**config.mk**
```make
export PLATFORM = asap7
export DESIGN_NAME = m_pile_ctrl
export DESIGN_NICKNAME = d
export VERILOG_FILES = /design/src/rtl/m_pile_ctrl_pkg.sv /design/src/rtl/m_auto_drop_timer.sv /design/src/rtl/m_piler.sv /design/src/rtl/m_pile_ctrl.sv
export SDC_FILE = /design/constraint.sdc
export NUM_CORES = 1
export LEC_CHECK = 0
export BUFFER_PORTS_ARGS = -buffer_cell BUFx4_ASAP7_75t_R
export CORE_UTILIZATION = 50
export CORNER = WC
export CTS_CLUSTER_DIAMETER = 50
export CTS_CLUSTER_SIZE = 20
export DETAILED_ROUTE_END_ITERATION = 16
export PLACE_DENSITY = 0.75
export SETUP_SLACK_MARGIN = 5.0
export SLEW_MARGIN = 20
export SYNTH_ARGS = -nofsm -noshare
export SYNTH_HDL_FRONTEND = slang
export SYNTH_SLANG_ARGS = --single-unit
```
**constraint.sdc**
```tcl
# times in ps, capacitances in fF
create_clock -name i_clk -period 580 [get_ports i_clk]
set_clock_uncertainty 15 [all_clocks]
set_input_delay 116 -clock i_clk [delete_from_list [all_inputs] [get_ports i_clk]]
set_output_delay 116 -clock i_clk [all_outputs]
set_load 5 [all_outputs]
```
**src/rtl/m_pile_ctrl_pkg.sv**
```systemverilog
// Shared geometry, state encoding and small helpers for the pile controller and its datapath.
// Field bit (row r, col c) lives at r*COL_COUNT + c; column c's count lives at [c*CNT_W +: CNT_W].
package m_pile_ctrl_pkg;

  localparam int COL_COUNT              = 6;
  localparam int ROW_COUNT              = 4;
  localparam int COL_SIZE               = 3;
  localparam int CNT_W                  = 3;
  localparam int FIELD_SIZE             = COL_COUNT * ROW_COUNT;
  localparam int PILED_COUNT_ARRAY_SIZE = COL_COUNT * CNT_W;

  typedef enum logic [1:0] {
    PC_IDLE    = 2'd0,
    PC_PILE    = 2'd1,
    PC_PUBLISH = 2'd2,
    PC_OVER    = 2'd3
  } pc_state_e;

  function automatic logic [CNT_W-1:0] get_count(
    input logic [PILED_COUNT_ARRAY_SIZE-1:0] counts,
    input int                                col
  );
    return counts[col*CNT_W +: CNT_W];
  endfunction

  function automatic logic all_full(input logic [PILED_COUNT_ARRAY_SIZE-1:0] counts);
    logic full;
    full = 1'b1;
    for (int c = 0; c < COL_COUNT; c++) begin
      if (counts[c*CNT_W +: CNT_W] != CNT_W'(ROW_COUNT)) full = 1'b0;
    end
    return full;
  endfunction

endpackage

```
**src/rtl/m_auto_drop_timer.sv**
```systemverilog
// Auto-drop timer: free-running period counter, a single pending flag and a rotating target column.
// A fresh expiry in the same cycle the pending flag is consumed re-arms it; a clear always wins.
module m_auto_drop_timer
  import m_pile_ctrl_pkg::*;
#(
  parameter int AUTO_PERIOD  = 1000,
  parameter int CNT_PERIOD_W = 16
) (
  input  logic                i_clk,
  input  logic                i_rst_n,
  input  logic                i_hold,
  input  logic                i_clear,
  input  logic                i_take,
  output logic                o_pend,
  output logic [COL_SIZE-1:0] o_col
);

  logic [CNT_PERIOD_W-1:0] cnt;
  logic                    expire;

  assign expire = !i_hold && (cnt == CNT_PERIOD_W'(AUTO_PERIOD - 1));

  always_ff @(posedge i_clk or negedge i_rst_n) begin
    if (!i_rst_n) begin
      cnt    <= '0;
      o_pend <= 1'b0;
      o_col  <= '0;
    end else begin
      if (expire)
        cnt <= '0;
      else if (!i_hold)
        cnt <= cnt + CNT_PERIOD_W'(1);

      if (i_clear)
        o_pend <= 1'b0;
      else if (expire)
        o_pend <= 1'b1;
      else if (i_take)
        o_pend <= 1'b0;

      if (i_clear)
        o_col <= '0;
      else if (i_take)
        o_col <= (o_col == COL_SIZE'(COL_COUNT - 1)) ? '0 : o_col + COL_SIZE'(1);
    end
  end

endmodule

```
**src/rtl/m_piler.sv**
```systemverilog
// Combinational pile datapath: drops one piece onto the lowest free row of the selected column.
// o_valid is low when the column is out of range or already full; outputs then mirror the inputs.
module m_piler
  import m_pile_ctrl_pkg::*;
(
  input  logic [FIELD_SIZE-1:0]             i_field,
  input  logic [PILED_COUNT_ARRAY_SIZE-1:0] i_piled_count_array,
  input  logic [COL_SIZE-1:0]               i_col,
  output logic [FIELD_SIZE-1:0]             o_piled_field,
  output logic [PILED_COUNT_ARRAY_SIZE-1:0] o_piled_count_array,
  output logic                              o_valid
);

  always_comb begin
    o_piled_field       = i_field;
    o_piled_count_array = i_piled_count_array;
    o_valid             = 1'b0;
    for (int c = 0; c < COL_COUNT; c++) begin
      if (i_col == COL_SIZE'(c) &&
          get_count(i_piled_count_array, c) < CNT_W'(ROW_COUNT)) begin
        o_valid = 1'b1;
        o_piled_count_array[c*CNT_W +: CNT_W] = get_count(i_piled_count_array, c) + CNT_W'(1);
        for (int r = 0; r < ROW_COUNT; r++) begin
          if (get_count(i_piled_count_array, c) == CNT_W'(r))
            o_piled_field[r*COL_COUNT + c] = 1'b1;
        end
      end
    end
  end

endmodule

```
**src/rtl/m_pile_ctrl.sv**
```systemverilog
// Pile sequencer: arbitrates player and auto drops, commits one pile per request through m_piler,
// publishes each new field to the renderer with a req/ack handshake and detects a full field.
module m_pile_ctrl
  import m_pile_ctrl_pkg::*;
#(
  parameter int AUTO_PERIOD  = 1000,
  parameter int CNT_PERIOD_W = 16,
  parameter int TOTAL_W      = 16
) (
  input  logic                              i_clk,
  input  logic                              i_rst_n,
  input  logic                              i_drop_req,
  input  logic [COL_SIZE-1:0]               i_drop_col,
  output logic                              o_drop_ack,
  output logic                              o_drop_rej,
  input  logic                              i_clear,
  output logic [FIELD_SIZE-1:0]             o_field,
  output logic [PILED_COUNT_ARRAY_SIZE-1:0] o_piled_count_array,
  output logic                              o_frame_req,
  input  logic                              i_frame_ack,
  output logic                              o_game_over,
  output logic [TOTAL_W-1:0]                o_drop_total
);

  pc_state_e                         state;
  logic [COL_SIZE-1:0]               pile_col;
  logic                              pile_player;
  logic [FIELD_SIZE-1:0]             field;
  logic [PILED_COUNT_ARRAY_SIZE-1:0] counts;
  logic [TOTAL_W-1:0]                total;

  logic                              auto_pend;
  logic [COL_SIZE-1:0]               auto_col;
  logic [FIELD_SIZE-1:0]             piled_field;
  logic [PILED_COUNT_ARRAY_SIZE-1:0] piled_counts;
  logic                              piled_valid;
  logic                              pile_ok;
  logic                              clear_now;
  logic                              auto_take;

  // Clear is only honoured when the field is not being piled or published.
  assign clear_now = i_clear && (state == PC_IDLE || state == PC_OVER);
  assign auto_take = (state == PC_IDLE) && !i_clear && !i_drop_req && auto_pend;
  assign pile_ok   = ({1'b0, pile_col} < (COL_SIZE+1)'(COL_COUNT)) && piled_valid;

  m_auto_drop_timer #(
    .AUTO_PERIOD  (AUTO_PERIOD),
    .CNT_PERIOD_W (CNT_PERIOD_W)
  ) u_timer (
    .i_clk   (i_clk),
    .i_rst_n (i_rst_n),
    .i_hold  (state == PC_OVER),
    .i_clear (clear_now),
    .i_take  (auto_take),
    .o_pend  (auto_pend),
    .o_col   (auto_col)
  );

  m_piler u_piler (
    .i_field             (field),
    .i_piled_count_array (counts),
    .i_col               (pile_col),
    .o_piled_field       (piled_field),
    .o_piled_count_array (piled_counts),
    .o_valid             (piled_valid)
  );

  always_ff @(posedge i_clk or negedge i_rst_n) begin
    if (!i_rst_n) begin
      state       <= PC_IDLE;
      pile_col    <= '0;
      pile_player <= 1'b0;
      field       <= '0;
      counts      <= '0;
      total       <= '0;
    end else begin
      case (state)
        PC_IDLE: begin
          if (i_clear) begin
            field  <= '0;
            counts <= '0;
            total  <= '0;
            state  <= PC_PUBLISH;
          end else if (i_drop_req) begin
            pile_col    <= i_drop_col;
            pile_player <= 1'b1;
            state       <= PC_PILE;
          end else if (auto_pend) begin
            pile_col    <= auto_col;
            pile_player <= 1'b0;
            state       <= PC_PILE;
          end
        end
        PC_PILE: begin
          if (pile_ok) begin
            field  <= piled_field;
            counts <= piled_counts;
            total  <= total + TOTAL_W'(1);
            state  <= PC_PUBLISH;
          end else begin
            state <= PC_IDLE;
          end
        end
        PC_PUBLISH: begin
          if (i_frame_ack) state <= all_full(counts) ? PC_OVER : PC_IDLE;
        end
        PC_OVER: begin
          if (i_clear) begin
            field  <= '0;
            counts <= '0;
            total  <= '0;
            state  <= PC_PUBLISH;
          end
        end
        default: state <= PC_IDLE;
      endcase
    end
  end

  // Handshake and status outputs decode straight from the state register.
  assign o_drop_ack          = (state == PC_PILE) && pile_player;
  assign o_drop_rej          = o_drop_ack && !pile_ok;
  assign o_frame_req         = (state == PC_PUBLISH);
  assign o_game_over         = (state == PC_OVER);
  assign o_field             = field;
  assign o_piled_count_array = counts;
  assign o_drop_total        = total;

endmodule

```
==> qor.csv, run 1 <==
stage,metric,value,unit
drt,wire_per_inst,1.76,um
sta,period_share,0.939,
clocking,clock_latency,93,ps
drt,route.m4.wl,109,um
sta,grt_setup_unrepaired,false,
sta,worst_slack,35.5,ps
floorplanning,core-area,125,um2
worst_setup_path,cp_max_fo,5,
sta,tightest_slew,206,ps
clocking,clock_sinks,84,
placement,dp_hpwl,906,um
final_layout,syn_to_final_growth,22.3,%
worst_setup_path,rr_worst_depth,7,
drt,viasPerCell,6.60,
final_layout,fillers,648,
clocking,clk_pin_slew,38,ps
drt,wl_m3,619,um
worst_setup_path,crit_required,449,ps
placement,dpl_worst_slack,53.3,ps
sta,hold_violations,0,
logic_synthesis,yosysUniqueCellTypes,36,
sta,max_freq,1840,MHz
final_layout,nNetsFinal,607,
drt,wl_m2,436,um
worst_setup_path,startpoint,pile_col[2]$_DFFE_PN0P_,
final_layout,layout-drive-gt1-share,0.303,
logic_synthesis,synth_top_area_share,0.496,
floorplanning,initial_core_util,0.514,
final_layout,finalNonFillerCells,686,
worst_setup_path,timing.rr.start,pile_col[2]$_DFFE_PN0P_,
floorplanning,io_pins,70,
power,power,0.000411,W
sta,setup-violations-final,0,
clocking,cts_hold_buf,0,
floorplanning,fp.dieH,13.3,um
logic_synthesis,synth_warnings,1,
clocking,cts_tree,built,
global_routing,track_usage,0.0854,
logic_synthesis,syn_inst,440,
final_layout,diodes,0,
clocking,cts_htree_levels,3,
worst_setup_path,slowest_delay,99,ps
logic_synthesis,yosys.area.top_type,DFFASRHQNx1,
sta,finalSetupTns,0,ps
worst_setup_path,arrival,414,ps
logic_synthesis,synth.area.top_cells,"DFFASRHQNx1 (50%), INVx1 (5.0%), OR3x1 (4.5%)",
drt,vias,4527,
clocking,ctsRootBufferMaster,BUFx4,
global_routing,grt_max_degree,58,
worst_setup_path,crit_path_start_kind,register,
placement,dp_cells,663,
global_routing,grt_pass1_wl,1990,um
worst_setup_path,crit_chain,INVx1 -> AND4x2 -> AOI211x1 -> AND3x1 -> BUFx4,
worst_setup_path,end_kind,output pin,
drt,ant_nets,0,
placement,globalplace.congestion,0.567,
worst_setup_path,crit_slowest_cell,DFFASRHQNx1,
flow_run,max_cap_violations,0,
drt,totalWireLength,1210,um
logic_synthesis,synth_area,64.3,um2
global_routing,grt_pass1_vias,4233,
logic_synthesis,avgSynthCellArea,0.146,um2
placement,io_buffer_count,69,
sta,hold_slack,46.2,ps
clocking,cts_buffers,9,
floorplanning,rows,41,
clocking,clockBufferDepth,2,
final_layout,mostFrequentLayoutCells,"DFFASRHQNx1 (84), TIEHIx1 (84), BUFx4 (78)",
outcome,outcome,"complete, no violations",
drt,drcViolationCount,0,
min_path,hp-class,primary input to asynchronous set/reset pin,
logic_synthesis,ys_ff_latch,84,
power,power_density,5230,nW/um2
clocking,ctsResizeCount,0,
sta,slew_headroom,0.357,
worst_setup_path,crit_type,register to output pin,
drt,dr.first_iter.drc_count,109,
floorplanning,dieWidth,13.3,um
sta,period_minus_slack,545,ps
logic_synthesis,seq_area_frac_synth,0.496,
sta,slew_violations,0,
power,p_leak,974,nW
power,peakVddDrop,3.24,mV
drt,drt_first_pass_iters,3,
global_routing,overflow,0,
floorplanning,die_area,178,um2
-- stage by stage --
stage / utilization / instance area, um2
finish: 0.629 / 78.6
global route: 0.629 / 78.6
CTS: 0.627 / 78.4
detailed placement: 0.610 / 76.2
global placement: 0.610 / 76.2
floorplan: - / 67.9
-- layout make-up --
type | instances | area (um2) | area share
clock buffers | 14 | 1.75 | 0.0223
clock inverters | 2 | 0.160 | 0.00204
inverters | 74 | 3.24 | 0.0412
multi-input cells | 260 | 27.2 | 0.346
flip-flops and latches | 84 | 31.8 | 0.405
well taps | 82 | 2.39 | 0.0304
tie cells | 84 | 3.67 | 0.0468
repair buffers | 86 | 8.34 | 0.106
-- cell families after synthesis --
group	share of synthesized area
compound gates	0.158
xor+xnor	0.0526
other cells	0.000681
flops	0.496
buf+inv	0.0806
simple gates	0.212
-- metal layers --
layer / vias to the layer above / track usage / part of all wire
M1: 1689 / - / -
M2: 2515 / 0.192 / 0.36
M3: 272 / 0.177 / 0.51
M4: 51 / 0.0197 / 0.090
M5: 0 / 0.0306 / 0.034
M6: 0 / 0 / 0
M7: - / 0 / 0
-- path summary, 6_finish.rpt --
kind                                                to  slack [ps]
min in group i_clk                state[0]$_DFFE_PN0P_          52
min                            o_field[16]$_DFFE_PN0P_          46
max reg2reg                o_drop_total[4]$_DFFE_PN0P_          58
max in group asynchronous  o_drop_total[5]$_DFFE_PN0P_         336
min reg2reg                    o_field[22]$_DFFE_PN0P_          70
max                                         o_drop_rej          35
-- where the power goes --
part	internal [W]	leakage, nW	total (W)	switching [W]
sequential	0.000116	160	0.000136	0.0000205
clock	0.0000447	33.4	0.0000891	0.0000444
combinational	0.0000770	780	0.000186	0.000108
total	0.000237	974	0.000411	0.000173
-- flip-flops by register name, summed over array words and instances (netlist names) --
| name | cells |
|---|---|
| o_drop_total | 16 |
| o_field | 24 |
| o_piled_count_array | 18 |
| pile_col | 3 |
| pile_player | 1 |
| state | 2 |
| u_timer.cnt | 16 |
| u_timer.o_col | 3 |
| u_timer.o_pend | 1 |
-- critical path: cells and delay by family (launching register included) --
kind	cells	cell delay, ps
AO/OA/AOI/OAI	1	30
AND/OR/NAND/NOR	2	108
buffers and inverters	2	82
flip-flops	1	99
-- synth_stat cells --
| cell | n |
|---|---|
| OR4x2 | 3 |
| AND4x2 | 3 |
| XNOR2x1 | 1 |
| OR5x1 | 2 |
| BUFx6f | 4 |
| OA211x2 | 3 |
| DFFASRHQNx1 | 84 |
| AO32x1 | 5 |
| AO21x1 | 17 |
| AO21x2 | 1 |
| AND2x2 | 20 |
| XOR2x2 | 7 |
| AO31x2 | 1 |
| AO221x1 | 1 |
| AOI22x1 | 1 |
| BUFx3 | 1 |
| AND4x1 | 7 |
| AND3x1 | 30 |
| OAI22x1 | 3 |
| NOR2x1 | 15 |
| NAND2x1 | 16 |
| AOI21x1 | 20 |
| OR3x1 | 33 |
| OR2x2 | 7 |
| OAI21x1 | 15 |
| BUFx8 | 1 |
| OA21x2 | 22 |
| INVx1 | 74 |
| OR4x1 | 7 |
| NAND3x1 | 2 |
| TIEHIx1 | 1 |
| XNOR2x2 | 13 |
| BUFx2 | 15 |
| AND5x1 | 2 |
| NOR2x2 | 1 |
| AOI211x1 | 2 |
-- repair_timing --
item	CTS	global route
pin swaps	1	1
setup buffers	4	3
endpoints found under the hold margin	0	0
setup endpoints to repair	1	1
Power figures use the tool's default switching activity.
==> run 2: changes to the inputs <==
--- a/config.mk
+++ b/config.mk
@@ -12,7 +12,7 @@
 export CTS_CLUSTER_SIZE = 20
 export DETAILED_ROUTE_END_ITERATION = 16
 export PLACE_DENSITY = 0.75
-export SETUP_SLACK_MARGIN = 5.0
+export SETUP_SLACK_MARGIN = 40.0
 export SLEW_MARGIN = 20
 export SYNTH_ARGS = -nofsm -noshare
 export SYNTH_HDL_FRONTEND = slang
==> qor.csv, run 2 (synthesis results as in run 1) <==
stage,metric,value,unit,change
clocking,cts_tree,built,,unchanged
worst_setup_path,arrival,393,ps,was 414 ps
global_routing,grt_pass1_vias,4246,,was 4233
clocking,clk_pin_slew,38,ps,about the same
floorplanning,rows,41,,unchanged
placement,dp_hpwl,906,um,unchanged
final_layout,finalCoreUtilization,0.633,,was 0.629
drt,ant_nets,0,,unchanged
final_layout,diodes,0,,unchanged
worst_setup_path,crit_required,449,ps,about the same
final_layout,fillers,643,,was 648
sta,slew_headroom,0.360,,was 0.357
flow_run,max_cap_violations,0,,unchanged
clocking,clockBufferDepth,2,,unchanged
placement,io_buffer_count,69,,unchanged
sta,grt_setup_unrepaired,true,,was false
drt,totalWireLength,1210,um,about the same
worst_setup_path,crit_path_start_kind,register,,unchanged
final_layout,nNetsFinal,612,,was 607
drt,drcViolationCount,0,,unchanged
clocking,cts_buffers,9,,unchanged
drt,wire_per_inst,1.75,um,was 1.76 um
sta,finalSetupTns,0,ps,unchanged
floorplanning,initial_core_util,0.514,,unchanged
global_routing,track_usage,0.0857,,was 0.0854
final_layout,layout-drive-gt1-share,0.314,,was 0.303
final_layout,syn_to_final_growth,23.1,%,was 22.3%
outcome,outcome,"complete, no violations",,unchanged
sta,hold_violations,0,,unchanged
power,peakVddDrop,3.29,mV,was 3.24 mV
drt,viasPerCell,6.60,,about the same
sta,setup-violations-final,0,,unchanged
floorplanning,io_pins,70,,unchanged
sta,slew_violations,0,,unchanged
worst_setup_path,end_kind,output pin,,unchanged
floorplanning,core-area,125,um2,unchanged
sta,max_freq,1910,MHz,was 1840 MHz
worst_setup_path,cp_max_fo,4,,was 5
sta,period_share,0.903,,was 0.939
global_routing,overflow,0,,unchanged
floorplanning,dieWidth,13.3,um,unchanged
clocking,clock_sinks,84,,unchanged
final_layout,largest_reg_flops,24,,unchanged
worst_setup_path,crit_type,register to output pin,,unchanged
drt,drt_first_pass_iters,3,,unchanged
clocking,ctsRootBufferMaster,BUFx4,,unchanged
global_routing,grt_pass1_wl,2000,um,was 1990 um
clocking,clock_latency,93,ps,about the same
min_path,hp-class,primary input to asynchronous set/reset pin,,unchanged
placement,globalplace.congestion,0.567,,unchanged
final_layout,mostFrequentLayoutCells,"DFFASRHQNx1 (84), TIEHIx1 (84), BUFx4 (77)",,"was DFFASRHQNx1 (84), TIEHIx1 (84), BUFx4 (78)"
sta,hold_slack,46.3,ps,was 46.2 ps
drt,vias,4560,,was 4527
drt,dr.first_iter.drc_count,104,,was 109
sta,period_minus_slack,524,ps,was 545 ps
placement,dp_cells,663,,unchanged
worst_setup_path,ff2ff_setup_slack,69,ps,was 58 ps
power,power_density,5260,nW/um2,was 5230 nW/um2
floorplanning,fp.dieH,13.3,um,unchanged
power,p_leak,986,nW,was 974 nW
global_routing,grt_max_degree,58,,unchanged
clocking,cts_htree_levels,3,,unchanged
sta,tightest_slew,205,ps,was 206 ps
final_layout,finalNonFillerCells,691,,was 686
floorplanning,die_area,178,um2,unchanged
[run 2: cell types whose count changed in the layout (fill, tap and decap cells not counted)]
| cell | delta |
|---|---|
| BUFx3 | +3 |
| BUFx2 | +2 |
| INVx1 | -2 |
| INVx2 | +2 |
| BUFx4 | -1 |
| BUFx6f | +1 |
| NAND2x1 | -1 |
| NAND2x2 | +1 |
[run 2: layout make-up]
cell class,count,area (um2),area share
multi-input combinational,260,27.3,0.344
timing repair buffer,91,8.79,0.111
inverter,74,3.27,0.0413
sequential,84,31.8,0.402
clock inverter,2,0.160,0.00203
tap,82,2.39,0.0302
clock buffer,14,1.75,0.0221
tie,84,3.67,0.0464
[run 2: power breakdown]
part	switching [W]	internal (W)	total [W]	leakage [nW]
sequential	0.0000199	0.000116	0.000136	160
clock	0.0000445	0.0000447	0.0000892	33.4
combinational	0.000110	0.0000801	0.000191	793
total	0.000174	0.000241	0.000416	986
[run 2: what timing repair did]
action	in CTS	in global routing
setup buffers	7	5
hold buffers	0	0
resized for setup	3	4
setup endpoints to repair	1	1
cloned	0	0
pin swaps	3	2
[run 2: through the flow]
stage,total power (W),worst slack [ps],cell area (um2)
2_1_floorplan,0.000282,80.5,67.9
3_3_place_gp,0.000314,68.8,76.2
3_5_place_dp,0.000317,53.3,76.2
4_1_cts,0.000412,41.6,78.6
5_1_grt,0.000432,37.7,79.1
6_report,0.000416,56.4,79.1
[run 2: final timing paths]
check,cells after the start,from,to
min reg2reg,1,o_field[14]$_DFFE_PN0P_,o_field[14]$_DFFE_PN0P_
max in group asynchronous,2,i_rst_n,o_drop_total[5]$_DFFE_PN0P_
min in group i_clk,3,i_frame_ack,state[0]$_DFFE_PN0P_
max reg2reg,7,pile_col[2]$_DFFE_PN0P_,o_drop_total[4]$_DFFE_PN0P_
max,5,pile_col[2]$_DFFE_PN0P_,o_drop_rej
min,1,i_rst_n,o_field[16]$_DFFE_PN0P_
[run 2: routing by layer]
layer	up-vias	wire length [um]	GRT usage	part of all wire
M1	1699	-	-	-
M2	2523	433	0.191	0.36
M3	287	620	0.178	0.51
M4	51	117	0.0206	0.097
M5	0	41	0.0306	0.034
M6	0	0	0	0
M7	-	0	0	0
[run 2: critical path, stage by stage, from the launching register on]
cell and delay (ps):
DFFASRHQNx1 108, BUFx3 43, AND2x2 35, AOI211x1 32, AND3x1 49, BUFx6f 32
==> run 3: changes to the inputs <==
--- a/config.mk
+++ b/config.mk
@@ -5,7 +5,9 @@
 export SDC_FILE = /design/constraint.sdc
 export NUM_CORES = 1
 export LEC_CHECK = 0
+export ABC_AREA = 1
 export BUFFER_PORTS_ARGS = -buffer_cell BUFx4_ASAP7_75t_R
+export CAP_MARGIN = 40
 export CORE_UTILIZATION = 50
 export CORNER = WC
 export CTS_CLUSTER_DIAMETER = 50
==> qor.csv, run 3 <==
stage,metric,value,unit,change
outcome,outcome,"complete, no violations",,unchanged
logic_synthesis,yosys.area.top_type,DFFASRHQNx1,,unchanged
drt,viasPerCell,6.41,,was 6.60
worst_setup_path,cp_max_fo,4,,unchanged
clocking,clockBufferDepth,2,,unchanged
flow_run,max_cap_violations,0,,unchanged
power,switching_share,0.474,,was 0.419
final_layout,mostFrequentLayoutCells,"INVx1 (100), DFFASRHQNx1 (84), TIEHIx1 (84)",,"was DFFASRHQNx1 (84), TIEHIx1 (84), BUFx4 (77)"
power,p_clk_frac,0.135,,was 0.214
final_layout,largest_reg_flops,24,,unchanged
logic_synthesis,synth_warnings,1,,unchanged
global_routing,grt_pass1_vias,4990,,was 4246
placement,io_buffer_count,69,,unchanged
clocking,clock_sinks,84,,unchanged
final_layout,final_common_cell,INVx1,,
sta,worst_slack,20.3,ps,was 56.4 ps
drt,totalWireLength,1430,um,was 1210 um
placement,dpl_worst_slack,48.2,ps,was 53.3 ps
logic_synthesis,synth_top_flop_cell,DFFASRHQNx1,,unchanged
sta,grt_setup_unrepaired,true,,unchanged
floorplanning,die_area,200,um2,was 178 um2
floorplanning,core-area,144,um2,was 125 um2
worst_setup_path,slowest_delay,118,ps,was 108 ps
sta,max_freq,1790,MHz,was 1910 MHz
final_layout,syn_to_final_growth,22.0,%,was 23.1%
sta,tightest_slew,185,ps,was 205 ps
drt,vias,5365,,was 4560
logic_synthesis,yosysUniqueCellTypes,29,,was 36
clocking,cts_buffers,9,,unchanged
floorplanning,fp.dieH,14.1,um,was 13.3 um
placement,dpl_cell_area,86.6,um2,was 76.2 um2
final_layout,layout-drive-gt1-share,0.236,,was 0.314
power,cellInternalPower,0.000307,W,was 0.000241 W
worst_setup_path,crit_type,register to output pin,,unchanged
logic_synthesis,ys_ff_latch,84,,unchanged
worst_setup_path,crit_path_frequent_cell,NOR2x1,,
sta,hold_slack,34.9,ps,was 46.3 ps
final_layout,fillers,793,,was 643
logic_synthesis,seq_area_frac_synth,0.431,,was 0.496
sta,period_share,0.965,,was 0.903
sta,slew_headroom,0.423,,was 0.360
clocking,cts_tree,built,,unchanged
worst_setup_path,end_kind,output pin,,unchanged
drt,dr.first_iter.drc_count,77,,was 104
sta,finalSetupTns,0,ps,unchanged
logic_synthesis,synth_most_common_cell,INVx1,,was DFFASRHQNx1
drt,drt_first_pass_iters,4,,was 3
final_layout,design_area,90.1,um2,was 79.1 um2
clocking,clk_pin_slew,36,ps,was 38 ps
worst_setup_path,worst-path-buf-inv,3,,was 2
sta,setup-violations-final,0,,unchanged
global_routing,overflow,0,,unchanged
min_path,hp-class,primary input to asynchronous set/reset pin,,unchanged
clocking,cts_htree_levels,3,,unchanged
final_layout,nNetsFinal,752,,was 612
worst_setup_path,arrival,429,ps,was 393 ps
worst_setup_path,crit_path_start_kind,register,,unchanged
logic_synthesis,synthArstFlopShare,1.00,,unchanged
worst_setup_path,crit_chain,INVx3 -> NAND2x2 -> NOR2x1 -> NOR2x1 -> NAND3x1 -> INVx1 -> AND2x2 -> BUFx6f,,was BUFx3 -> AND2x2 -> AOI211x1 -> AND3x1 -> BUFx6f
floorplanning,rows,44,,was 41
sta,hold_violations,0,,unchanged
clocking,ctsRootBufferMaster,BUFx4,,unchanged
power,power,0.000586,W,was 0.000416 W
drt,drcViolationCount,0,,unchanged
final_layout,diodes,0,,unchanged
power,switchingPower,0.000277,W,was 0.000174 W
sta,period_minus_slack,560,ps,was 524 ps
floorplanning,dieWidth,14.1,um,was 13.3 um
global_routing,grt_pass1_wl,2360,um,was 2000 um
power,power_density,6500,nW/um2,was 5260 nW/um2
drt,ant_nets,0,,unchanged
floorplanning,initial_core_util,0.514,,about the same
power,combinationalPowerShare,0.587,,was 0.459
worst_setup_path,crit_required,449,ps,about the same
logic_synthesis,synth_top_area_share,0.431,,was 0.496
power,seqPwrFrac,0.278,,was 0.327
power,p_leak,1050,nW,was 986 nW
placement,dp_hpwl,1110,um,was 906 um
global_routing,grt_max_degree,49,,was 58
logic_synthesis,synth.area.top_cells,"DFFASRHQNx1 (43%), NAND2x1 (8.8%), NOR2x1 (8.2%)",,"was DFFASRHQNx1 (50%), INVx1 (5.0%), OR3x1 (4.5%)"
floorplanning,io_pins,70,,unchanged
logic_synthesis,synth_area,73.8,um2,was 64.3 um2
sta,slew_violations,0,,unchanged
clocking,clock_latency,95,ps,was 93 ps
power,peakVddDrop,1.99,mV,was 3.29 mV
placement,globalplace.congestion,0.546,,was 0.567
logic_synthesis,yosys-top-cells-count,"INVx1 (100), DFFASRHQNx1 (84), NAND2x1 (74)",,"was DFFASRHQNx1 (84), INVx1 (74), OR3x1 (33)"
logic_synthesis,syn_inst,567,,was 440
global_routing,track_usage,0.0926,,was 0.0857
worst_setup_path,crit_slowest_cell,DFFASRHQNx1,,unchanged
logic_synthesis,avgSynthCellArea,0.130,um2,was 0.146 um2
worst_setup_path,crit_family,simple AND/OR/NAND/NOR gates,,was flip-flops
drt,wire_per_inst,1.71,um,was 1.75 um
clocking,cts_hold_buf,0,,unchanged
## run 3: cell types whose count changed after synthesis, sizes merged, moves of 17 or more
| cell | before | now |
|---|---|---|
| NOR2 | 16 | 69 |
| NAND2 | 16 | 76 |
| OAI21 | 15 | 32 |
| AO21 | 18 | 36 |
| OR3 | 33 | 12 |
| INV | 74 | 104 |
## run 3: logic make-up after synthesis
logic type,after synthesis,share of synthesized area
AOI/OAI and AO/OA,126,0.184
other,1,0.000593
xor gates and xnor gates,10,0.0217
buffers and inverters,118,0.0794
DFF,84,0.431
and+or+nand+nor,228,0.282
## run 3: worst reg2reg max path: stages, from the launching register on
cell and delay [ps]:
DFFASRHQNx1 119, INVx2 35, NOR2x1 66, INVx1 71
NOR2x1 41, INVx1 29, NAND2x1 44, AND3x1 51
AO21x1 25
## run 3: what timing repair did
item                                    CTS  global route
gates resized for setup                   4             5
setup buffers                            14             5
endpoints found under the setup margin    1            19
pin swaps                                 7             7
## run 3: worst paths after layout
check / startpoint / end / slack [ps] / cells past startpoint
max reg2reg: state[1]$_DFFE_PN0P_ / o_piled_count_array[7]$_DFFE_PN0P_ / 58 / 8
min in group i_clk: o_field[18]$_DFFE_PN0P_ / o_field[18]$_DFFE_PN0P_ / 70 / 1
min reg2reg: o_field[18]$_DFFE_PN0P_ / o_field[18]$_DFFE_PN0P_ / 70 / 1
min: i_rst_n / o_piled_count_array[0]$_DFFE_PN0P_ / 35 / 1
max: pile_col[2]$_DFFE_PN0P_ / o_drop_rej / 20 / 8
max in group asynchronous: i_rst_n / o_piled_count_array[10]$_DFFE_PN0P_ / 376 / 2
## run 3: routing by layer
metal	up-vias	GRT usage	wire length [um]
M4	51	0.0232	137
M6	0	0	0
M5	0	0.0345	49
M2	2965	0.213	541
M7	-	0	0
M1	2058	-	-
M3	291	0.184	704
## run 3: layout make-up
class                   count  area [um2]  area share
multi-input cells         364        36.3       0.403
flip-flops and latches     84        31.8       0.354
repair buffers             97        9.42       0.105
inverters                 104        4.64      0.0515
tie cells                  84        3.67      0.0408
well taps                  88        2.57      0.0285
clock buffers              15        1.56      0.0173
clock inverters             1      0.0729    0.000809
## run 3: power groups by stage
| stage | combinational (W) | sequential [W] | clock [W] |
|---|---|---|---|
| 5_1_grt | 0.000360 | 0.000165 | 0.0000853 |
| 4_1_cts | 0.000336 | 0.000163 | 0.0000809 |
| 3_3_place_gp | 0.000314 | 0.000168 | 0 |
| 6_report | 0.000344 | 0.000163 | 0.0000793 |
| 2_1_floorplan | 0.000264 | 0.000161 | 0 |
| 3_5_place_dp | 0.000317 | 0.000169 | 0 |
## run 3: stage by stage
stage                     utilization  instances
after floorplan                     -        650
after global placement          0.603        802
after detailed placement        0.603        802
after CTS                       0.623        832
after global routing            0.627        837
final                           0.627        837
